File: src/rtl/keypad_scanner.sv
// Row-strobed key-matrix scanner with op-pin priority, scan-level debounce
// and a single-entry valid/ready output register.
module keypad_scanner #(
  parameter int ROWS           = 4,
  parameter int COLS           = 4,
  parameter int NUM_OPS        = 7,
  parameter int SETTLE_CYCLES  = 2,
  parameter int DEBOUNCE_SCANS = 2,
  localparam int CW            = $clog2(ROWS*COLS+NUM_OPS)
) (
  input  logic                clk,
  input  logic                rst_n,
  output logic [ROWS-1:0]     o_row_drive,
  input  logic [COLS-1:0]     i_col_sense,
  input  logic [NUM_OPS-1:0]  i_op_pins,
  output logic [CW-1:0]       o_data,
  output logic                o_valid,
  input  logic                i_ready,
  output logic                o_dropped,
  output logic                o_busy
);

  // state        | meaning
  // IDLE         | no key seen on the last scan
  // PRESS_QUAL   | candidate key seen, counting identical scans
  // HELD         | key qualified and latched, waiting for release
  // RELEASE_QUAL | empty scans seen, counting toward release/emit
  typedef enum logic [1:0] {IDLE, PRESS_QUAL, HELD, RELEASE_QUAL} state_t;

  localparam int NKEYS = ROWS*COLS;
  localparam int RW    = $clog2(ROWS);
  localparam int SW    = (SETTLE_CYCLES > 1) ? $clog2(SETTLE_CYCLES) : 1;
  localparam int QW    = $clog2(DEBOUNCE_SCANS+1);

  logic [RW-1:0] r;
  logic [SW-1:0] s;
  logic          sample, scan_end;

  always_ff @(posedge clk or negedge rst_n) begin
    if (!rst_n) begin
      r <= '0;
      s <= '0;
    end else if (sample) begin
      s <= '0;
      r <= (r == RW'(ROWS-1)) ? '0 : r + 1'b1;
    end else begin
      s <= s + 1'b1;
    end
  end

  assign sample      = (s == SW'(SETTLE_CYCLES-1));
  assign scan_end    = sample && (r == RW'(ROWS-1));
  assign o_row_drive = {{(ROWS-1){1'b0}}, 1'b1} << r;

  // Best closure on the current row: highest column, overridden by lowest op pin.
  logic          smp_vld, smp_op;
  logic [CW-1:0] smp_code;

  always_comb begin
    smp_vld  = 1'b0;
    smp_op   = 1'b0;
    smp_code = '0;
    for (int c = 0; c < COLS; c++) begin
      if (i_col_sense[c]) begin
        smp_vld  = 1'b1;
        smp_code = CW'(int'(r)*COLS + c);
      end
    end
    for (int k = NUM_OPS-1; k >= 0; k--) begin
      if (i_op_pins[k]) begin
        smp_vld  = 1'b1;
        smp_op   = 1'b1;
        smp_code = CW'(NKEYS + k);
      end
    end
  end

  logic          acc_vld, acc_op;
  logic [CW-1:0] acc_code;
  logic          mrg_vld, mrg_op;
  logic [CW-1:0] mrg_code;

  // Rows are visited in ascending order, so a later matrix hit always outranks an earlier one.
  always_comb begin
    mrg_vld  = acc_vld;
    mrg_op   = acc_op;
    mrg_code = acc_code;
    if (smp_vld) begin
      if (!acc_vld || (smp_op && (!acc_op || smp_code < acc_code)) || (!smp_op && !acc_op)) begin
        mrg_vld  = 1'b1;
        mrg_op   = smp_op;
        mrg_code = smp_code;
      end
    end
  end

  always_ff @(posedge clk or negedge rst_n) begin
    if (!rst_n) begin
      acc_vld  <= 1'b0;
      acc_op   <= 1'b0;
      acc_code <= '0;
    end else if (scan_end) begin
      acc_vld  <= 1'b0;
      acc_op   <= 1'b0;
      acc_code <= '0;
    end else if (sample) begin
      acc_vld  <= mrg_vld;
      acc_op   <= mrg_op;
      acc_code <= mrg_code;
    end
  end

  state_t        state, state_nxt;
  logic [QW-1:0] qcnt, qcnt_nxt;
  logic [CW-1:0] cand, cand_nxt, key, key_nxt;
  logic          emit;

  always_ff @(posedge clk or negedge rst_n) begin
    if (!rst_n) begin
      state <= IDLE;
      qcnt  <= '0;
      cand  <= '0;
      key   <= '0;
    end else begin
      state <= state_nxt;
      qcnt  <= qcnt_nxt;
      cand  <= cand_nxt;
      key   <= key_nxt;
    end
  end

  always_comb begin
    state_nxt = state;
    qcnt_nxt  = qcnt;
    cand_nxt  = cand;
    key_nxt   = key;
    emit      = 1'b0;
    if (scan_end) begin
      unique case (state)
        IDLE: begin
          if (mrg_vld) begin
            if (DEBOUNCE_SCANS == 1) begin
              key_nxt   = mrg_code;
              state_nxt = HELD;
            end else begin
              cand_nxt  = mrg_code;
              qcnt_nxt  = QW'(1);
              state_nxt = PRESS_QUAL;
            end
          end
        end
        PRESS_QUAL: begin
          if (!mrg_vld) begin
            state_nxt = IDLE;
          end else if (mrg_code == cand) begin
            qcnt_nxt = qcnt + 1'b1;
            if (int'(qcnt) + 1 >= DEBOUNCE_SCANS) begin
              key_nxt   = cand;
              state_nxt = HELD;
            end
          end else begin
            cand_nxt = mrg_code;
            qcnt_nxt = QW'(1);
          end
        end
        HELD: begin
          if (!mrg_vld) begin
            qcnt_nxt = QW'(1);
            if (DEBOUNCE_SCANS == 1) begin
              emit      = 1'b1;
              state_nxt = IDLE;
            end else begin
              state_nxt = RELEASE_QUAL;
            end
          end
        end
        RELEASE_QUAL: begin
          if (mrg_vld) begin
            state_nxt = HELD;
          end else begin
            qcnt_nxt = qcnt + 1'b1;
            if (int'(qcnt) + 1 >= DEBOUNCE_SCANS) begin
              emit      = 1'b1;
              state_nxt = IDLE;
            end
          end
        end
        default: state_nxt = IDLE;
      endcase
    end
  end

  always_comb begin
    o_busy = (state != IDLE);
  end

  always_ff @(posedge clk or negedge rst_n) begin
    if (!rst_n) begin
      o_data    <= '0;
      o_valid   <= 1'b0;
      o_dropped <= 1'b0;
    end else begin
      o_dropped <= 1'b0;
      if (emit && (!o_valid || i_ready)) begin
        o_data  <= key;
        o_valid <= 1'b1;
      end else begin
        if (emit) o_dropped <= 1'b1;
        if (o_valid && i_ready) o_valid <= 1'b0;
      end
    end
  end

endmodule

File: config.mk
export PLATFORM = asap7
export DESIGN_NAME = keypad_scanner
export DESIGN_NICKNAME = d
export VERILOG_FILES = /design/src/rtl/keypad_scanner.sv
export SDC_FILE = /design/constraint.sdc
export NUM_CORES = 1
export LEC_CHECK = 0
export BUFFER_PORTS_ARGS = -buffer_cell BUFx2_ASAP7_75t_R
export CAP_MARGIN = 10
export CELL_PAD_IN_SITES_DETAIL_PLACEMENT = 0
export CELL_PAD_IN_SITES_GLOBAL_PLACEMENT = 2
export CORE_MARGIN = 1.2
export CORE_UTILIZATION = 43
export CORNER = WC
export DETAILED_ROUTE_END_ITERATION = 8
export PLACE_DENSITY = 0.95
export SYNTH_ARGS = -nofsm -noshare
export SYNTH_HDL_FRONTEND = slang
export SYNTH_SLANG_ARGS = --single-unit
export TNS_END_PERCENT = 30
File: constraint.sdc
# times in ps, capacitances in fF
create_clock -name clk -period 1510 [get_ports clk]
set_clock_uncertainty 20 [all_clocks]
set_input_delay 75.5 -clock clk [delete_from_list [all_inputs] [get_ports clk]]
set_output_delay 75.5 -clock clk [all_outputs]
set_load 5 [all_outputs]
==> After elaboration in Yosys (flattened, before gate mapping) <==
Index checks and enable logic that the tools add are counted.
{ "word_totals": {"regBits": 31, "output_inout_bits": 12, "wordCells": 128} }
{ "op_classes": {"n_shift": 1, "n_eq_ne": 13, "mux": 68, "addsub": 7, "order_cmp": 2, "reduce_logical": 25} }
{ "op_table": {"columns": ["operator", "count"], "rows": [
  ["$mux W5", 17],
  ["$mux W1", 35],
  ["$mux W2", 12],
  ["$pmux W2 S4", 2],
  ["$reduce_and A5 Y1", 3],
  ["$reduce_bool A2 Y1", 6],
  ["$add A4 B2 Y5 const B", 2],
  ["$ne A2 B2 Y1 const B", 5],
  ["$pmux W5 S2", 1],
  ["$ne A3 B3 Y1 const B", 3],
  ["$eq A2 B2 Y1 const B", 3],
  ["$reduce_and A6 Y1", 1],
  ["$add A4 B1 Y5 const B", 1],
  ["$eq A5 B5 Y1", 1],
  ["$logic_and A1 B1 Y1", 5],
  ["$lt A5 B5 Y1", 1],
  ["$add A2 B1 Y2 const B", 2],
  ["$logic_not A1 Y1", 4],
  ["$logic_or A1 B1 Y1", 4],
  ["$mux W4", 1],
  ["$shl A1 B2 Y4 const A", 1],
  ["$add A2 B1 Y3 const B", 1],
  ["$ge A3 B2 Y1 const B", 1],
  ["$reduce_and A3 Y1", 1],
  ["other kinds (3)", 3]
]} }

==> Longest topological paths before layout <==
Gate-level depths: netlist of run 1.
{ "logic_depth": {"ltp_word": 23, "mapped_depth": 13, "mapped_depth_nobuf": 11} }

==> Worst setup path after synthesis of run 1 <==
Ideal clock, no wire load.
{ "synth_timing": {"path_kind": "input-to-reg", "startpoint": "input i_col_sense[3]", "endpoint": "register state[1]", "path_buffers": 1, "path_slack_ps": 831.5, "arrival_time_ps": 624.2, "cell_stages": 12, "cell_sequence": "OR4x2 > AO32x1 > OA211x2 > AOI221x1 > OA31x2 > OR2x2 > AO32x1 > XNOR2x2 > NOR2x1 > BUFx3 > AND3x1 > OA22x2"} }
{ "synth_between": {"elab_chain_len": 18, "word_cells_on_any_way": 35} }
{ "synth_rtl": {"columns": ["element", "line", "source"], "rows": [
  ["from (decl)", "14", "input logic [COLS-1:0] i_col_sense,"],
  ["$mux W5", "64", "if (i_col_sense[c]) begin"],
  ["$mux W5 (7 in series)", "70", "if (i_op_pins[k]) begin"],
  ["$lt A5 B5 Y1", "89", "if (!acc_vld || (smp_op && (!acc_op || smp_code < acc_code)) || (!smp_op && !acc_op)) begin"],
  ["$logic_or A1 B1 Y1", "89", null],
  ["$logic_and A1 B1 Y1", "89", null],
  ["$logic_or A1 B1 Y1 (2 in series)", "89", null],
  ["$mux W5", "89", null],
  ["$mux W5", "88", "if (smp_vld) begin"],
  ["$eq A5 B5 Y1", "155", "end else if (mrg_code == cand) begin"],
  ["$ne A3 B3 Y1 (no line)", null, null],
  ["$reduce_and A6 Y1 (no line)", null, null],
  ["to (signal assigned)", "125", "state <= state_nxt;"],
  ["to (decl)", "113", "state_t state, state_nxt;"]
]} }
Several ways; a longest one is shown, not always the timed one.
A chain may end at the register's enable or synchronous reset.

==> Worst setup path in the final report of run 1 <==
{ "layout_timing": {"startpoint": "register r[0]", "endpoint": "register cand[0]"} }
{ "layout_between": {"elab_chain_len": 21, "word_cells_on_any_way": 34} }
{ "layout_rtl": {"columns": ["element", "line", "source"], "rows": [
  ["from (decl)", "35", "logic [RW-1:0] r;"],
  ["from (signal assigned)", "45", "r <= (r == RW'(ROWS-1)) ? '0 : r + 1'b1;"],
  ["$add A4 B1 Y5 or $mux W4 (tied branches)", "66, 64", null],
  ["$mux W5 (3 in series)", "64", null],
  ["$mux W5 (7 in series)", "70", null],
  ["$lt A5 B5 Y1", "89", null],
  ["$logic_or A1 B1 Y1", "89", null],
  ["$logic_and A1 B1 Y1", "89", null],
  ["$logic_or A1 B1 Y1 (2 in series)", "89", null],
  ["$mux W5", "89", null],
  ["$mux W5", "88", null],
  ["$eq A5 B5 Y1 or $mux W5 (tied branches)", "155", null],
  ["$ne A2 B2 Y1 (no line) or $mux W5 (tied branches)", null, null],
  ["$reduce_and A5 Y1 (no line) or $pmux W5 S2 (tied branches)", null, null],
  ["to (signal assigned)", "127", "cand <= cand_nxt;"],
  ["to (decl)", "115", "logic [CW-1:0] cand, cand_nxt, key, key_nxt;"]
]} }
Several ways; a longest one is shown, not always the timed one. The select of a mux whose other input is x is not followed.

==> metrics.txt, run 1 <==
status finished clean; worst slew pin tran 205 ps; Final Hold Viols 0; gr usage total 0.0598; Detail Route Antenna Nets 0; number of global-route vias before repair 2037; Worst path depth 11; buffers and inverters on the worst path 1; DIE HEIGHT between 10 and 15 um; DP Cell Count 329; warnings from Yosys 1; RePlAce Congestion 0.555; core region area about 68 um^2; Worst Setup Start Kind flop; initial core utilization 0.457; cell count of the worst reg-to-reg path 11; largest net degree at the start of global routing 32; Final Non-Filler Cells approximately 340; R2R Path End cand[0]; CTS tree done; via count 2257; final setup vio count 0; Power Density ~1600 nW/um^2; worst min path class primary input to async pin; worst-skew pair later-pin latency between 70 and 80 ps; crit end category flop; H-tree level count 2; Slew HR 0.360; layout cell share with drive strength beyond 1 0.303; clock buffer depth 2; DPL Wire Length between 400 and 500 um; RSZ-0062 raised after global routing false; max-slew violations 0; # fillers roughly 380; critical path fanouts, max 13; Die ar. 119 um^2; Final Core Density 0.529; Crit path max-delay family compound AO/OA/AOI/OAI gates; Yosys top cell by area DFFASRHQNx1; capture point of the worst path cand[0]; top-area cell type share of the netlist area 0.377; layout overhead on the synthesized area 15.9%; reg-to-reg startpoint r[0]; first-pass GRT wire length approximately 960 um; Die W about 11 um; Peak VDD IR 0.506 mV; start point of the critical path r[0]; Seq/Total Area, Yosys 0.377; CTS clk-pin slew, worst paths about 49 ps; number of setup buffers added after CTS 0; diodes inserted 0; DR vias/cell between 6 and 7; hold buffer count at cts 0; register area 11.8 um^2; I/O Buffers 25; number of gates resized after cts 0; TNS Setup 0 ps; max cap viols 0; Synth Cell Area between 30 and 40 um^2; routed len/inst around 1.7 um; area of the multi-input gates approximately 17 um^2; CP Data Arrival Time between 700 and 800 ps; top post-synthesis cells by area DFFASRHQNx1 (38%), NAND2x1 (5.1%), NOR2x1 (3.9%); DRT Pass-1 Iters 4; Post-route DRC 0; clk root buf BUFx2; clock sink count 31; CP max stage delay around 130 ps; number of synthesized register bits 31; critical path's slowest cell DFFASRHQNx1; Final min period 727 ps; Tcrit/Tclk final 0.482; nets 290; WP data required around 1500 ps; CP Class flop to flop; fmax approximately 1400 MHz; # rows 30; critical-path cell list INVx1 > AO21x1 > AND3x2 > AOI221x1 > OA31x2 > OR2x2 > AO32x1 > XNOR2x2 > NOR2x1 > OA21x2 > OA211x2; Pleak 368 nW; drt initial violations 85; total wire length ~580 um; Yosys cell types 43; reg-to-reg setup timing slack 783 ps; I/O pin count 26; grt ovf 0; synthesized netlist cell count about 220; cts bufs inserted 5; Mean Syn Cell Area ~0.14 um^2
cells in the mapped netlist, drive strengths merged:
library cell / instances
AND2: 10
AND3: 7
AND4: 8
AND5: 1
AO21: 8
AO211: 1
AO22: 2
AO221: 4
AO32: 4
AOI21: 10
AOI211: 2
AOI22: 3
AOI221: 1
BUF: 7
DFFASRHQN: 31
INV: 27
NAND2: 19
NAND3: 2
NOR2: 14
NOR3: 3
OA21: 12
OA211: 6
OA22: 3
OA31: 1
OAI21: 4
OAI22: 6
OR2: 7
OR3: 9
OR4: 2
OR5: 2
TIEHI: 1
XNOR2: 3
XOR2: 1
logic make-up (layout without fill, tap and decap cells):
family	after synthesis	after routing	share of synthesized area
AOI/OAI and AO/OA	67	67	0.267
other	1	31	0.00140
buffers and inverters	34	60	0.0622
DFF	31	31	0.377
and+or+nand+nor	84	84	0.271
xor gates and xnor gates	4	4	0.0211
registers in the layout (all words and copies together) (netlist names):
register   cells
o_data         5
cand           5
key            5
acc_vld        1
acc_op         1
r              2
o_valid        1
state          2
qcnt           2
o_dropped      1
acc_code       5
s              1
where the power goes:
part | switching [mW] | leakage (nW) | internal, mW
clock network | 0.00655 | 13.3 | 0.00677
registers | 0.00433 | 68.3 | 0.0198
logic | 0.0120 | 286 | 0.00873
total | 0.0229 | 368 | 0.0353
layout make-up:
class                           count  area share
Tap cell                           60      0.0484
Tie cell                           31      0.0375
Inverter                           27      0.0331
Multi-Input combinational cell    155       0.482
Timing Repair Buffer               25      0.0505
Sequential cell                    31       0.325
Clock buffer                        7      0.0206
Clock inverter                      1     0.00202
metrics by stage:
step	cell area (um^2)	setup slack [ps]	total power [mW]	hold slack, ps
3_3_place_gp	35.3	758	0.0454	67.4
4_1_cts	36.1	786	0.0588	10.6
3_5_place_dp	35.3	749	0.0457	68.1
6_report	36.1	783	0.0585	10.4
5_1_grt	36.1	762	0.0610	10.7
2_1_floorplan	32.5	832	0.0442	27.3
placed cells by master (no fill, tap or decap), types with 2 or more instances in the layout:
master and n:
DFFASRHQNx1 31, TIEHIx1 31, BUFx2 30, INVx1 26, NAND2x1 18, NOR2x1 14, OA21x2 12, AND2x2 10
AOI21x1 10, AO21x1 8, OR3x1 8, AND4x1 8, OA211x2 6, OAI22x1 6, AND3x1 5, AO221x1 4
AO32x1 4, OAI21x1 4, OR2x2 3, NOR3x1 3, AOI22x1 3, OA22x2 3, OR4x2 2, OR2x6 2
OR5x1 2, AND3x2 2, OR2x4 2, XNOR2x2 2, AO22x1 2, AOI211x1 2
worst min-delay path by stage:
stage / from / end / slack (ps) / cells past startpoint
after global routing: i_ready / o_valid / 11 / 3
final: rst_n / qcnt[0] / 10 / 1
after global placement: key[0] / key[0] / 67 / 1
after CTS: rst_n / qcnt[0] / 11 / 1
after floorplan: rst_n / acc_code[0] / 27 / 0
after detailed placement: key[2] / key[2] / 68 / 1
metal layers:
metal / global-route usage / share of wire / wire, um
M7: 0 / 0 / 0
M4: 0.0170 / 0.085 / 49
M2: 0.153 / 0.43 / 250
M5: 0.0165 / 0.036 / 21
M6: 0 / 0 / 0
M3: 0.107 / 0.44 / 256
Note: power is estimated with default switching activity, not from simulation.
==> inputs of run 2 (changes only) <==
Settings changed: ABC_AREA set to 1, CORE_UTILIZATION 43 to 35, PLACE_DENSITY 0.95 to 0.86.
Clock period 1510 ps to 620 ps, I/O delays scaled along.
==> metrics.txt, run 2 <==
Die W 12.1 um (was 10.9 um); CTS clk-pin slew, worst paths 44 ps (was 49 ps); worst slew pin tran 211 ps (was 205 ps); DIE HEIGHT 12.1 um (was 10.9 um); DP Cell Count 421 (was 329); Pleak 497 nW (was 368 nW); start point of the critical path r[0] (unchanged); final setup vio count 14 (was 0); Peak VDD IR 0.597 mV (was 0.506 mV); Final Non-Filler Cells 438 (was 337); Final min period 655 ps (was 727 ps); Synth Cell Area 32.9 um^2 (was 31.2 um^2); Die ar. 146 um^2 (was 119 um^2); worst min path class primary input to async pin (unchanged); diodes inserted 0 (unchanged); final instance area 42.6 um^2 (was 36.1 um^2); Yosys cell types 30 (was 43); Final Hold Viols 0 (unchanged); crit end category flop (unchanged); status finished, violations left (was finished clean); number of global-route vias before repair 2388 (was 2037); top post-synthesis cells by area DFFASRHQNx1 (36%), OAI21x1 (11%), AOI21x1 (7.8%) (was DFFASRHQNx1 (38%), NAND2x1 (5.1%), NOR2x1 (3.9%)); cell count of the worst reg-to-reg path 17 (was 11); I/O pin count 26 (unchanged); Detail Route Antenna Nets 0 (unchanged); reg-to-reg startpoint r[0] (unchanged); most common cell in the netlist INVx1 (was DFFASRHQNx1); Overall Power 0.0790 mW (was 0.0585 mW); clock buffer depth 2 (unchanged); reg-to-reg setup timing slack -35 ps (was 783 ps); fmax 1530 MHz (was 1380 MHz); failing checks negative setup slack; TNS Setup -402 ps (was 0 ps); Tcrit/Tclk final 1.06 (was 0.482); gr usage total 0.0525 (was 0.0598); RePlAce Congestion 0.531 (was 0.555); # rows 35 (was 30); post-synthesis async set-or-reset flop share 1.00 (unchanged); CP Data Arrival Time 683 ps (was 754 ps); total wire length 590 um (was 576 um); clock sink count 31 (unchanged); top-area cell type share of the netlist area 0.357 (was 0.377); capture point of the worst path cand[2] (was cand[0]); DR vias/cell 5.40 (was 6.70); most frequent cells in the layout BUFx2 (77), INVx1 (44), DFFASRHQNx1 (31), TIEHIx1 (31), OAI21x1 (30) (was DFFASRHQNx1 (31), TIEHIx1 (31), BUFx2 (30)); Yosys top cell by area DFFASRHQNx1 (unchanged); WP data required 647 ps (was 1537 ps); most common cell after layout, fill and taps aside BUFx2; core region area 90.8 um^2 (was 68.2 um^2); RSZ-0062 raised after global routing true (was false); H-tree level count 2 (unchanged); number of synthesized register bits 31 (unchanged); DPL Wire Length 494 um (was 450 um); Post-route DRC 0 (unchanged); Seq/Total Area, Yosys 0.357 (was 0.377); Synth Flop Type DFFASRHQNx1 (unchanged); R2R Path End cand[2] (was cand[0]); top cells by count, synth INVx1 (45), DFFASRHQNx1 (31), OAI21x1 (30) (was DFFASRHQNx1 (31), INVx1 (26), NAND2x1 (18)); nets 382 (was 290); max cap viols 0 (unchanged); synthesized netlist cell count 259 (was 221); Power Density 1850 nW/um^2 (was 1620 nW/um^2); DRT Pass-1 Iters 4 (unchanged); via count 2366 (was 2257); initial core utilization 0.362 (was 0.457); Final Core Density 0.469 (was 0.529); warnings from Yosys 1 (unchanged); Area after DPL 40.8 um^2 (was 35.3 um^2); Slew HR 0.341 (was 0.360); critical path fanouts, max 7 (was 13); drt initial violations 30 (was 85); CP Class flop to flop (unchanged); routed len/inst 1.35 um (was 1.71 um); clk root buf BUFx2 (unchanged); grt ovf 0 (unchanged); worst-skew pair later-pin latency 74 ps (was 75 ps); cts bufs inserted 5 (unchanged); layout cell share with drive strength beyond 1 0.337 (was 0.303); largest net degree at the start of global routing 32 (unchanged); Mean Syn Cell Area 0.127 um^2 (was 0.141 um^2); max-slew violations 0 (unchanged); CTS tree done (unchanged); layout overhead on the synthesized area 29.6% (was 15.9%); I/O Buffers 25 (unchanged); setup ws final -35.1 ps (was 783 ps); Worst Setup Start Kind flop (unchanged); first-pass GRT wire length 1.03 mm (was 959 um)
[run 2: cells by family (layout without fill, tap and decap cells)]
group           after synthesis  count (layout)  share of synthesized area
buf+inv                      56             135                     0.0824
xor+xnor                      2               2                    0.00975
other cells                   1              31                    0.00133
flops                        31              31                      0.357
simple gates                 90              90                      0.274
compound gates               79              79                      0.275
[run 2: layer usage]
layer | routed length [um] | up-vias | share of wire | GRT usage
M2 | 229 | 1271 | 0.39 | 0.112
M4 | 41 | 8 | 0.069 | 0.0159
M1 | - | 1010 | - | -
M6 | 0 | 0 | 0 | 0
M3 | 310 | 77 | 0.53 | 0.113
M5 | 9 | 0 | 0.015 | 0.0133
M7 | 0 | - | 0 | 0
[run 2: per-stage QoR]
step / hold slack, ps / setup slack (ps)
2_1_floorplan: -17.2 / -48.3
3_3_place_gp: 59.4 / -46.2
3_5_place_dp: 62.1 / -61.3
4_1_cts: 17.0 / -43.4
5_1_grt: 16.6 / -66.8
6_report: 14.5 / -35.1
[run 2: worst min path at each step]
stage	to	slack (ps)
floorplan	acc_code[0]	-17
global placement	o_dropped	59
detailed placement	o_dropped	62
CTS	state[0]	17
global route	state[1]	17
finish	state[1]	14
[run 2: power by group]
part           switching, mW  internal, mW
Sequential          0.000327        0.0306
Combinational        0.00944       0.00687
Clock                 0.0153        0.0159
[run 2: final cells by class]
class / instances / area (um^2)
clock buffer: 7 / 0.744
fill: 512 / 48.2
inverter: 50 / 2.27
multi-input combinational: 171 / 18.5
sequential: 31 / 11.8
tap: 70 / 2.04
tie: 31 / 1.36
timing repair buffer: 78 / 5.95
[run 2: worst max-delay path, stage by stage, from the launching register on]
cell and delay [ps]:
DFFASRHQNx1 100, AOI21x1 22, OAI21x1 39, NOR2x2 32, AND2x4 37, INVx2 11
AOI21x1 15, OAI21x1 22, AOI21x1 48, OAI21x1 54, NAND2x2 23, NOR2x1 19
NOR2x1 27, NAND2x2 29, NOR2x2 27, AOI21x1 51, NAND2x1 27, NAND2x1 21
[run 2: what timing repair did]
item	in CTS	in global routing
setup buffers	6	0
hold endpoints to repair	33	0
pin swaps	20	9
setup endpoints to repair	14	14
gates resized for setup	3	0
hold buffers	4	0
==> inputs of run 3 (changes only) <==
Settings changed: PLACE_DENSITY 0.86 to not set, PLACE_DENSITY_LB_ADDON set to 0.1, RECOVER_POWER set to 25.
==> metrics.txt, run 3 (synthesized netlist as in run 2, its figures left out) <==
worst min path class primary input to async pin (unchanged); Final min period 677 ps (was 655 ps); clock sink count 31 (unchanged); GR M3 Demand/Resource 0.0982 (was 0.113); Final Core Density 0.471 (was 0.469); drt initial violations 27 (was 30); routed len/inst 1.41 um (was 1.35 um); H-tree level count 2 (unchanged); Peak VDD IR 0.675 mV (was 0.597 mV); # rows 35 (unchanged); reg-to-reg startpoint r[0] (unchanged); I/O pin count 26 (unchanged); DIE HEIGHT 12.1 um (unchanged); worst slew pin tran 208 ps (was 211 ps); Die W 12.1 um (unchanged); RePlAce Congestion 0.557 (was 0.531); critical path fanouts, max 7 (unchanged); reg-to-reg setup timing slack -57 ps (was -35 ps); clock buffer depth 2 (unchanged); RSZ-0062 raised after global routing true (unchanged); CP Data Arrival Time 705 ps (was 683 ps); DR vias/cell 5.60 (was 5.40); WP data required 648 ps (was 647 ps); diodes inserted 0 (unchanged); crit end category flop (unchanged); most frequent cells in the layout BUFx2 (77), INVx1 (45), DFFASRHQNx1 (31), TIEHIx1 (31), OAI21x1 (30) (was BUFx2 (77), INVx1 (44), DFFASRHQNx1 (31), TIEHIx1 (31), OAI21x1 (30)); first-pass GRT wire length 1.06 mm (was 1.03 mm); DPL Wire Length 510 um (was 494 um); area of the multi-input gates 18.6 um^2 (was 18.5 um^2); cell count of the worst reg-to-reg path 17 (unchanged); clk root buf BUFx2 (unchanged); DRT Pass-1 Iters 2 (was 4); R2R Path End cand[0] (was cand[2]); routing usage on M4 0.0151 (was 0.0159); Worst Setup Start Kind flop (unchanged); Tcrit/Tclk final 1.09 (was 1.06); cts bufs inserted 5 (unchanged); largest net degree at the start of global routing 32 (unchanged); core region area 90.8 um^2 (unchanged); fmax 1480 MHz (was 1530 MHz); layout overhead on the synthesized area 30.1% (was 29.6%); I/O Buffers 25 (unchanged); # fillers 536 (was 512); Final Hold Viols 0 (unchanged); CTS clk-pin slew, worst paths 55 ps (was 44 ps); CTS tree done (unchanged); initial core utilization 0.362 (unchanged); pre-CTS setup slack -61.9 ps (was -61.3 ps); Slew HR 0.349 (was 0.341); final setup vio count 14 (unchanged); nets 384 (was 382); max-slew violations 0 (unchanged); failing checks negative setup slack (unchanged); Power Density 1840 nW/um^2 (was 1850 nW/um^2); gr usage total 0.0546 (was 0.0525); Pleak 500 nW (was 497 nW); register area 11.8 um^2 (unchanged); M2 Resource Use GR 0.136 (was 0.112); number of global-route vias before repair 2352 (was 2388); worst-skew pair later-pin latency 79 ps (was 74 ps); status finished, violations left (unchanged); Detail Route Antenna Nets 0 (unchanged); grt ovf 0 (unchanged); most common cell after layout, fill and taps aside BUFx2 (unchanged); setup ws final -56.9 ps (was -35.1 ps); CP Class flop to flop (unchanged); total wire length 623 um (was 590 um); global route hottest layer M2 (was M3); Post-route DRC 0 (unchanged); Die ar. 146 um^2 (unchanged); via count 2471 (was 2366); layout cell share with drive strength beyond 1 0.345 (was 0.337); max cap viols 0 (unchanged)
run 3: critical path, stage by stage (launching register included):
cell and delay, ps:
DFFASRHQNx1 101, AOI21x1 22, OAI21x1 38, NOR2x2 28
OAI21x1 28, INVx2 15, OAI21x1 22, AOI21x1 19
OAI21x1 68, BUFx3 51, AOI21x1 18, OAI21x1 25
NAND2x1 27, NAND3x2 34, NOR2x2 27, AOI21x1 52
NAND2x1 27, NAND2x1 22
run 3: area by class of cell:
class | instances | area share
sequential | 31 | 0.275
timing repair buffer | 80 | 0.142
clock inverter | 2 | 0.00409
tie | 31 | 0.0317
multi-input combinational | 171 | 0.434
inverter | 50 | 0.0528
tap | 70 | 0.0477
clock buffer | 6 | 0.0133
run 3: stage by stage:
step | cell area [um^2] | hold WS, ps | cells | setup TNS [ps] | power (mW)
global route | 42.8 | 6.09 | 441 | -1140 | 0.0822
floorplan | 34.2 | -17.2 | 289 | -372 | 0.0412
CTS | 42.4 | 9.21 | 438 | -678 | 0.0794
global placement | 40.7 | 59.0 | 419 | -703 | 0.0476
detailed placement | 40.7 | 60.1 | 419 | -715 | 0.0477
finish | 42.8 | 10.0 | 441 | -680 | 0.0787
run 3: report_power, final:
part | total (mW) | switching, mW | internal (mW) | leakage [nW]
clock | 0.0309 | 0.0177 | 0.0132 | 11.8
sequential | 0.0310 | 0.000351 | 0.0306 | 69.3
combinational | 0.0168 | 0.00955 | 0.00683 | 419
run 3: worst max path at each step:
stage | cells after the start | endpoint | slack (ps) | from
after floorplan | 16 | cand[0] | -48 | r[0]
after global placement | 17 | cand[3] | -58 | i_op_pins[6]
after detailed placement | 17 | cand[0] | -62 | i_op_pins[6]
after CTS | 16 | cand[0] | -57 | r[0]
after global routing | 17 | cand[0] | -90 | r[0]
final | 17 | cand[0] | -57 | r[0]
run 3: repair_timing:
| action | 4_1_cts | 5_1_grt |
|---|---|---|
| gates resized for setup | 4 | 2 |
| endpoints found under the hold margin | 33 | 0 |
| setup endpoints to repair | 14 | 14 |
| hold buffers | 4 | 0 |
| setup buffers | 7 | 3 |
| pin swaps | 13 | 16 |
run 3: routing by layer:
layer | vias up | wire length [um]
M4 | 26 | 30
M5 | 0 | 28
M6 | 0 | 0
M7 | - | 0
M2 | 1360 | 280
M3 | 71 | 283
M1 | 1014 | -
